--- src/rtl/vga_textctl.sv ---
// vga_textctl: write controller for the 80x30 character/attribute RAMs.
// Owns the cursor and sequences put-char, set-cursor, clear and scroll-up traffic.
module vga_textctl (
    input  logic        clk_in,
    input  logic        rst_n,
    input  logic        cmd_valid,
    output logic        cmd_ready,
    input  logic [1:0]  cmd_op,
    input  logic [6:0]  cmd_char,
    input  logic [7:0]  cmd_attr,
    input  logic [11:0] cmd_pos,
    output logic        wr_en,
    output logic [11:0] wr_addr,
    output logic [6:0]  wr_char,
    output logic [7:0]  wr_attr,
    output logic [11:0] rd_addr,
    input  logic [6:0]  rd_char,
    input  logic [7:0]  rd_attr,
    output logic [11:0] cursor_pos,
    output logic        busy
);
    localparam logic [11:0] COLS = 12'd80, LAST = 12'd2399, LAST_ROW = 12'd2320, COPY_END = 12'd2319;
    localparam logic [1:0] OP_PUTC = 2'd0, OP_SETPOS = 2'd1, OP_CLEAR = 2'd2, OP_SCROLL = 2'd3;
    localparam logic [6:0] CH_LF = 7'h0A, CH_CR = 7'h0D;

    typedef enum logic [2:0] {IDLE, PUTC, SCR_PRIME, SCR_COPY, FILL} state_t;

    state_t      state_q, state_d;
    logic [11:0] cursor_q, cursor_d, wr_addr_q, wr_addr_d, rd_addr_q, rd_addr_d, pos_q, pos_d, col;
    logic [6:0]  wr_char_q, wr_char_d, char_q, char_d;
    logic [7:0]  wr_attr_q, wr_attr_d, fill_q, fill_d;
    logic [1:0]  op_q, op_d;
    logic        wr_en_q, wr_en_d, auto_q, auto_d, clr_q, clr_d;

    assign col = cursor_q % COLS;

    always_comb begin
        state_d   = state_q;
        cursor_d  = cursor_q;
        wr_en_d   = 1'b0;
        wr_addr_d = wr_addr_q;
        wr_char_d = wr_char_q;
        wr_attr_d = wr_attr_q;
        rd_addr_d = rd_addr_q;
        pos_d     = pos_q;
        char_d    = char_q;
        fill_d    = fill_q;
        op_d      = op_q;
        auto_d    = auto_q;
        clr_d     = clr_q;
        case (state_q)
            IDLE: if (cmd_valid) begin
                op_d   = cmd_op;
                char_d = cmd_char;
                pos_d  = cmd_pos;
                fill_d = (cmd_op == OP_PUTC) ? 8'h00 : cmd_attr;
                auto_d = 1'b0;
                clr_d  = 1'b0;
                if (cmd_op == OP_SCROLL || (cmd_op == OP_PUTC && cmd_char == CH_LF && cursor_q >= LAST_ROW)) begin
                    state_d   = SCR_PRIME;
                    rd_addr_d = COLS;
                    auto_d    = (cmd_op == OP_PUTC);
                end else if (cmd_op == OP_CLEAR) begin
                    state_d   = FILL;
                    wr_en_d   = 1'b1;
                    wr_addr_d = 12'd0;
                    wr_char_d = 7'd0;
                    wr_attr_d = cmd_attr;
                    clr_d     = 1'b1;
                end else begin
                    state_d = PUTC;
                    if (cmd_op == OP_PUTC && cmd_char != CH_LF && cmd_char != CH_CR) begin
                        wr_en_d   = 1'b1;
                        wr_addr_d = cursor_q;
                        wr_char_d = cmd_char;
                        wr_attr_d = cmd_attr;
                        auto_d    = (cursor_q == LAST);
                    end
                end
            end
            PUTC: if (auto_q) begin
                state_d   = SCR_PRIME;
                rd_addr_d = COLS;
            end else begin
                state_d  = IDLE;
                cursor_d = (op_q == OP_SETPOS) ? ((pos_q <= LAST) ? pos_q : cursor_q) :
                           (char_q == CH_CR)   ? cursor_q - col :
                           (char_q == CH_LF)   ? cursor_q - col + COLS : cursor_q + 12'd1;
            end
            SCR_PRIME: begin
                state_d   = SCR_COPY;
                rd_addr_d = rd_addr_q + 12'd1;
                wr_en_d   = 1'b1;
                wr_addr_d = 12'd0;
            end
            SCR_COPY: begin
                wr_en_d = 1'b1;
                if (wr_addr_q == COPY_END) begin
                    state_d   = FILL;
                    wr_addr_d = LAST_ROW;
                    wr_char_d = 7'd0;
                    wr_attr_d = fill_q;
                end else begin
                    wr_addr_d = wr_addr_q + 12'd1;
                    rd_addr_d = (rd_addr_q == LAST) ? rd_addr_q : rd_addr_q + 12'd1;
                end
            end
            FILL: if (wr_addr_q == LAST) begin
                state_d  = IDLE;
                cursor_d = clr_q ? 12'd0 : auto_q ? LAST_ROW : (cursor_q >= COLS) ? cursor_q - COLS : cursor_q;
            end else begin
                wr_en_d   = 1'b1;
                wr_addr_d = wr_addr_q + 12'd1;
            end
            default: state_d = IDLE;
        endcase
    end

    always_ff @(posedge clk_in or negedge rst_n) begin
        if (!rst_n) begin
            state_q   <= IDLE;
            cursor_q  <= 12'd0;
            wr_en_q   <= 1'b0;
            wr_addr_q <= 12'd0;
            wr_char_q <= 7'd0;
            wr_attr_q <= 8'd0;
            rd_addr_q <= 12'd0;
            pos_q     <= 12'd0;
            char_q    <= 7'd0;
            fill_q    <= 8'd0;
            op_q      <= 2'd0;
            auto_q    <= 1'b0;
            clr_q     <= 1'b0;
        end else begin
            state_q   <= state_d;
            cursor_q  <= cursor_d;
            wr_en_q   <= wr_en_d;
            wr_addr_q <= wr_addr_d;
            wr_char_q <= wr_char_d;
            wr_attr_q <= wr_attr_d;
            rd_addr_q <= rd_addr_d;
            pos_q     <= pos_d;
            char_q    <= char_d;
            fill_q    <= fill_d;
            op_q      <= op_d;
            auto_q    <= auto_d;
            clr_q     <= clr_d;
        end
    end

    // Copy data bypasses the output register so each copy cycle writes the cell just read.
    assign wr_char    = (state_q == SCR_COPY) ? rd_char : wr_char_q;
    assign wr_attr    = (state_q == SCR_COPY) ? rd_attr : wr_attr_q;
    assign wr_en      = wr_en_q;
    assign wr_addr    = wr_addr_q;
    assign rd_addr    = rd_addr_q;
    assign cursor_pos = cursor_q;
    assign cmd_ready  = (state_q == IDLE);
    assign busy       = (state_q != IDLE);
endmodule

--- config.mk ---
export PLATFORM = asap7
export DESIGN_NAME = vga_textctl
export DESIGN_NICKNAME = d
export VERILOG_FILES = /design/src/rtl/vga_textctl.sv
export SDC_FILE = /design/constraint.sdc
export NUM_CORES = 1
export LEC_CHECK = 0
export ABC_AREA = 0
export BUFFER_PORTS_ARGS = -buffer_cell BUFx2_ASAP7_75t_R
export CAP_MARGIN = 10
export CELL_PAD_IN_SITES_DETAIL_PLACEMENT = 0
export CELL_PAD_IN_SITES_GLOBAL_PLACEMENT = 1
export CORE_MARGIN = 1.2
export CORE_UTILIZATION = 50
export CORNER = TC
export CTS_CLUSTER_DIAMETER = 50
export DETAILED_ROUTE_END_ITERATION = 8
export HOLD_SLACK_MARGIN = 3.0
export PLACE_DENSITY = 0.87
export SLEW_MARGIN = 20
export SYNTH_ARGS = -nofsm -noshare
export SYNTH_HDL_FRONTEND = slang
export SYNTH_SLANG_ARGS = --single-unit
--- constraint.sdc ---
# times in ps, capacitances in fF
create_clock -name clk_in -period 1442 [get_ports clk_in]
set_input_delay 144.2 -clock clk_in [delete_from_list [all_inputs] [get_ports clk_in]]
set_output_delay 144.2 -clock clk_in [all_outputs]
set_load 0.5 [all_outputs]
==> results.toml, run 1 <==
[worst_hold_path]
hp-start = "wr_attr_q[5]"
hold_path_class = "flip-flop to flip-flop"
hold-path-cell-count = 1

[timing]
slew_viol_final = 0
period_share_pct = 43.7
setup_viol = 0
hold_ws_ps = 58.1
rsz0062_at_grt = "false"
clock_skew_ps = 5.61
fmax_mhz = 1590
hold_viol_final = 0
fin_crit_ps = 631
max_slew_margin_pct = 28.2
worst_pin_slew_ps = 230
setup_tns_ps = 0

[grt]
grt_use_m3_pct = 21.7
grt_most_used_layer = "M2"
grt-ovfl-total = 0
grt_use_m4_pct = 2.82
grt_util_m2_pct = 23.3
grt_pass1_vias = 7174
grt_pass1_wl_um = 3600
grt_use_total_pct = 10.5
grt_max_degree = 53

[detailed_routing]
routed_wirelength_um = 2290
remaining_drc_errors = 0
via_count = 7872
ant_nets = 0
drt_iter0_markers = 283
first_pass_iters = 4
viasPerCell = 7.82
wl_per_cell_um = 2.27

[logic_synthesis]
yosysUniqueCellTypes = 41
yosysWarnings = 1
syn_area_um2 = 93.7
synth.area.top_cells = "DFFASRHQNx1, AO21x1, AND3x1, INVx1, NAND2x1"
ys_ff_latch = 86
synth_top_cell_area_share_pct = 34.8
netlist_instances = 753
syn_avg_cell_area_um2 = 0.124
async_flop_share_pct = 100
ys.flop_type = "DFFASRHQNx1"
synth_top_cell_by_area = "DFFASRHQNx1"
yosysSeqAreaShare_pct = 34.8

[power_and_ir_drop]
p_per_area_nw_per_um2 = 5120
swShare_pct = 47.3
power_frac_comb_pct = 65.0
fin_total_pwr_mw = 0.545
p_switching_mw = 0.258
clockPowerShare_pct = 8.2
leakage_nw = 75.2
p_int_mw = 0.287
vdd_drop_max_mv = 1.27
power_frac_seq_pct = 26.9

[worst_setup_path]
worst_setup_path_end_kind = "flip-flop"
cp-start-kind = "flip-flop"
cp_slowest_cell = "DFFASRHQNx1"
critPathMaxFanout = 23
crit_arrival_ps = 685
cp_common_cell = "AND4x1"
crit_chain = "INVx1, OR3x1, AO21x1, AO33x2, AO221x1, OA211x2, AND3x1, AOI22x1, AND4x1, OR4x1, AND4x1"
r2r_cells = 11
crit_required_ps = 1496
crit_type = "flip-flop to flip-flop"
r2r_start = "cursor_pos[6]"
worstSetupStartpoint = "cursor_pos[6]"
max_stage_delay_ps = 139

[cts]
cts_root_buf = "BUFx4"
cts_post_setup_buffers_inserted = 0
clk_latency_ps = 68
cts_tree = "done"
cts_sinks = 86
htree_levels = 3
clk_pin_slew_worst_paths_ps = 32
clk_path_buf_depth = 2
cts_resized = 0
cts.hold.buffers_added = 0
numCtsBuffers = 9

[placement]
dp_hpwl_um = 1700
post_dp_cell_area_um2 = 104
finalWeightedCongestion = 0.595
io_buffers = 100

[floorplan]
die-area_um2 = 259
io_pins = 101
core_area_um2 = 184
initial_core_util_pct = 51.0
die_w_um = 16.1
die_y_um = 16.1
rows = 50

[final_layout]
design_area_um2 = 106
fill_cells = 1065
fin_nets = 949
drive_above_1_share_pct = 25.7
fin_util_pct = 58.0
area_growth_pct = 13.6
layout_common_cells = "AO21x1, BUFx2, INVx1"
mostFrequentLayoutCell = "AO21x1"
antenna_cells = 0

[status]
outcome = "complete, no violations"

[run]
maxCapViolations = 0
==> worst max-delay path: cells and delay by family, from the launching register on <==
family	cells	cell delay (ps)
compound gates	5	189
buf+inv	1	95
flops	1	139
simple gates	5	185
==> metrics by stage <==
stage / std cells / setup WS [ps]
after floorplan: 838 / 882
after global placement: 991 / 836
after detailed placement: 991 / 819
after CTS: 1007 / 819
after global routing: 1007 / 794
final: 1007 / 811
==> logic make-up (layout without fill, tap and decap cells) <==
family / Yosys count / in the layout / synth area share, %
AND/OR/NAND/NOR: 267 / 267 / 26.4
XOR/XNOR: 13 / 13 / 2.24
AO/OA/AOI/OAI: 245 / 245 / 28.3
adder cells (fa/ha/maj): 1 / 1 / 0.140
buffers and inverters: 140 / 209 / 8.17
flip-flops: 86 / 86 / 34.8
other: 1 / 86 / 0.0467
==> power groups by stage <==
stage	clock network (mW)	logic, mW	registers [mW]
floorplan	0	0.325	0.127
global placement	0	0.347	0.147
detailed placement	0	0.351	0.148
CTS	0.0448	0.352	0.146
global route	0.0470	0.370	0.149
finish	0.0445	0.354	0.146
==> metal layers <==
metal | part of all wire, % | routed length, µm
M7 | 0 | 0
M2 | 34 | 787
M6 | 0 | 0
M5 | 4.0 | 92
M3 | 51 | 1150
M4 | 11 | 251
==> cells in the mapped netlist (6+ instances only) <==
master	n
OA211x2	17
OR2x2	17
OAI21x1	15
OR3x1	37
AND4x1	15
NOR2x1	34
XNOR2x2	10
AO21x1	110
AO22x1	8
BUFx2	43
OR5x1	6
INVx1	90
OR4x1	15
AND2x2	30
OA21x2	24
DFFASRHQNx1	86
NAND2x1	44
AND3x1	58
AOI21x1	26
AO32x1	19
==> flip-flops by register name, summed over array words and instances (netlist names) <==
name	cells
state_q	3
cursor_pos	12
rd_addr	12
wr_attr_q	8
wr_addr	12
op_q	2
wr_char_q	7
pos_q	12
wr_en	1
auto_q	1
fill_q	8
clr_q	1
char_q	7
==> final timing paths <==
kind / slack [ps] / to
min: 58 / wr_attr_q[5]
max: 811 / cursor_pos[11]
max reg2reg: 811 / cursor_pos[11]
min reg2reg: 58 / wr_attr_q[5]
min in group asynchronous: 92 / wr_en
max in group asynchronous: 1208 / wr_attr_q[4]
==> cell type report <==
cell class                      instances  area (µm²)  share of cell area [%]
Multi-Input combinational cell        526        53.4                    50.2
Sequential cell                        86        32.6                    30.6
Timing Repair Buffer                  101        7.38                    6.93
Inverter                               92        4.05                    3.81
Tie cell                               86        3.76                    3.53
Tap cell                              100        2.92                    2.74
Clock inverter                          7        1.43                    1.34
Clock buffer                            9       0.919                   0.863
Power figures use the tool's default switching activity.
==> inputs of run 2 (changes only) <==
--- a/config.mk
+++ b/config.mk
@@ -11,12 +11,12 @@
 export CELL_PAD_IN_SITES_DETAIL_PLACEMENT = 0
 export CELL_PAD_IN_SITES_GLOBAL_PLACEMENT = 1
 export CORE_MARGIN = 1.2
-export CORE_UTILIZATION = 50
+export CORE_UTILIZATION = 46
 export CORNER = TC
 export CTS_CLUSTER_DIAMETER = 50
 export DETAILED_ROUTE_END_ITERATION = 8
 export HOLD_SLACK_MARGIN = 3.0
-export PLACE_DENSITY = 0.87
+export PLACE_DENSITY = 0.81
 export SLEW_MARGIN = 20
 export SYNTH_ARGS = -nofsm -noshare
 export SYNTH_HDL_FRONTEND = slang
==> constraint.sdc (replaced) <==
# times in ps, capacitances in fF
create_clock -name clk_in -period 640 [get_ports clk_in]
set_input_delay 64 -clock clk_in [delete_from_list [all_inputs] [get_ports clk_in]]
set_output_delay 64 -clock clk_in [all_outputs]
set_load 0.5 [all_outputs]
==> results.toml, run 2 (synthesized netlist as in run 1, its figures left out) <==
[worst_setup_path]
critPathMaxFanout = 14
crit_type = "flip-flop to flip-flop"
max_stage_delay_ps = 103
cp_num_buf_inv = 1
crit_chain = "INVx1, OR3x1, AO21x1, AO33x2, AO221x1, OA211x2, AND3x1, AOI22x1, AND4x1, OR4x1, AND4x1"
cp_common_cell = "AND4x1"
cp-start-kind = "flip-flop"
crit_required_ps = 689
worst_setup_path_end_kind = "flip-flop"
cp_slowest_cell = "DFFASRHQNx1"
path_delay_family = "compound AO/OA/AOI/OAI gates"
crit_arrival_ps = 621

[final_layout]
fill_cells = 1123
area_growth_pct = 14.7
mostFrequentLayoutCell = "AO21x1"
layout_common_cells = "AO21x1, BUFx2, INVx1"
design_area_um2 = 108
fin_util_pct = 53.9
antenna_cells = 0
fin_nets = 962
drive_above_1_share_pct = 26.7

[grt]
grt_max_degree = 69
grt_pass1_vias = 7184
grt-ovfl-total = 0
grt_pass1_wl_um = 3660
grt_use_total_pct = 9.97

[timing]
period_share_pct = 89.4
hold_viol_final = 0
slew_viol_final = 0
worst_pin_slew_ps = 231
max_slew_margin_pct = 27.8
fmax_mhz = 1750
clock_skew_ps = 4.79
rsz0062_at_grt = "false"
setup_viol = 0
setup_tns_ps = 0
hold_ws_ps = 13.5
fin_crit_ps = 572

[cts]
numCtsBuffers = 9
cts_resized = 0
cts_sinks = 86
htree_levels = 3
clk_latency_ps = 67
clk_path_buf_depth = 2
clk_pin_slew_worst_paths_ps = 28
cts_post_setup_buffers_inserted = 0
cts_tree = "done"
cts_root_buf = "BUFx4"

[floorplan]
initial_core_util_pct = 47.0
die_w_um = 16.7
core_area_um2 = 199
io_pins = 101
die_y_um = 16.7
rows = 52
die-area_um2 = 278

[detailed_routing]
wl_per_cell_um = 2.26
routed_wirelength_um = 2320
remaining_drc_errors = 0
viasPerCell = 7.62
first_pass_iters = 4
ant_nets = 0
via_count = 7806
drt_iter0_markers = 164

[power_and_ir_drop]
fin_total_pwr_mw = 1.24
p_per_area_nw_per_um2 = 11500
vdd_drop_max_mv = 3.94
leakage_nw = 77.8

[status]
outcome = "complete, no violations"

[placement]
dp_hpwl_um = 1720
post_dp_cell_area_um2 = 105
finalWeightedCongestion = 0.589
io_buffers = 100

[worst_hold_path]
hold_path_class = "primary input to flip-flop"

[run]
maxCapViolations = 0
==> run 2: layout make-up <==
cell class,count,area [µm²],share of cell area (%)
clock buffers,12,1.27,1.18
clock inverters,4,0.365,0.339
inverters,92,4.05,3.77
multi-input cells,526,53.4,49.7
flip-flops and latches,86,32.6,30.3
well taps,104,3.03,2.82
tie cells,86,3.76,3.50
repair buffers,114,9.03,8.39
==> run 2: where the power goes <==
group	switching (mW)	internal [mW]
combinational	0.453	0.385
sequential	0.0669	0.237
clock	0.0577	0.0382
total	0.578	0.660
==> run 2: layer usage <==
layer | wire length [µm] | vias to the layer above | GRT usage [%]
M7 | 0 | - | 0
M6 | 0 | 0 | 0
M4 | 217 | 96 | 2.39
M5 | 98 | 0 | 3.32
M3 | 1170 | 534 | 20.5
M2 | 832 | 4290 | 22.4
M1 | - | 2886 | -
==> run 2: final timing paths <==
kind | from | to | slack, ps | cells after the start
max | cursor_pos[6] | cursor_pos[11] | 68 | 11
min | cmd_pos[5] | pos_q[5] | 13 | 2
max reg2reg | cursor_pos[6] | cursor_pos[11] | 68 | 11
min reg2reg | wr_attr_q[5] | wr_attr_q[5] | 58 | 1
max in group asynchronous | rst_n | pos_q[9] | 478 | 5
min in group asynchronous | rst_n | wr_addr[10] | 20 | 2
==> run 2: what timing repair did <==
item	in CTS	in global routing
setup endpoints to repair	0	0
hold buffers	0	1
endpoints found under the hold margin	0	1
==> run 2: stage by stage <==
stage | std cells | worst slack (ps)
after floorplan | 838 | 148
after global placement | 1005 | 88.3
after detailed placement | 1005 | 77.8
after CTS | 1021 | 75.2
after global routing | 1024 | 55.7
final | 1024 | 67.9
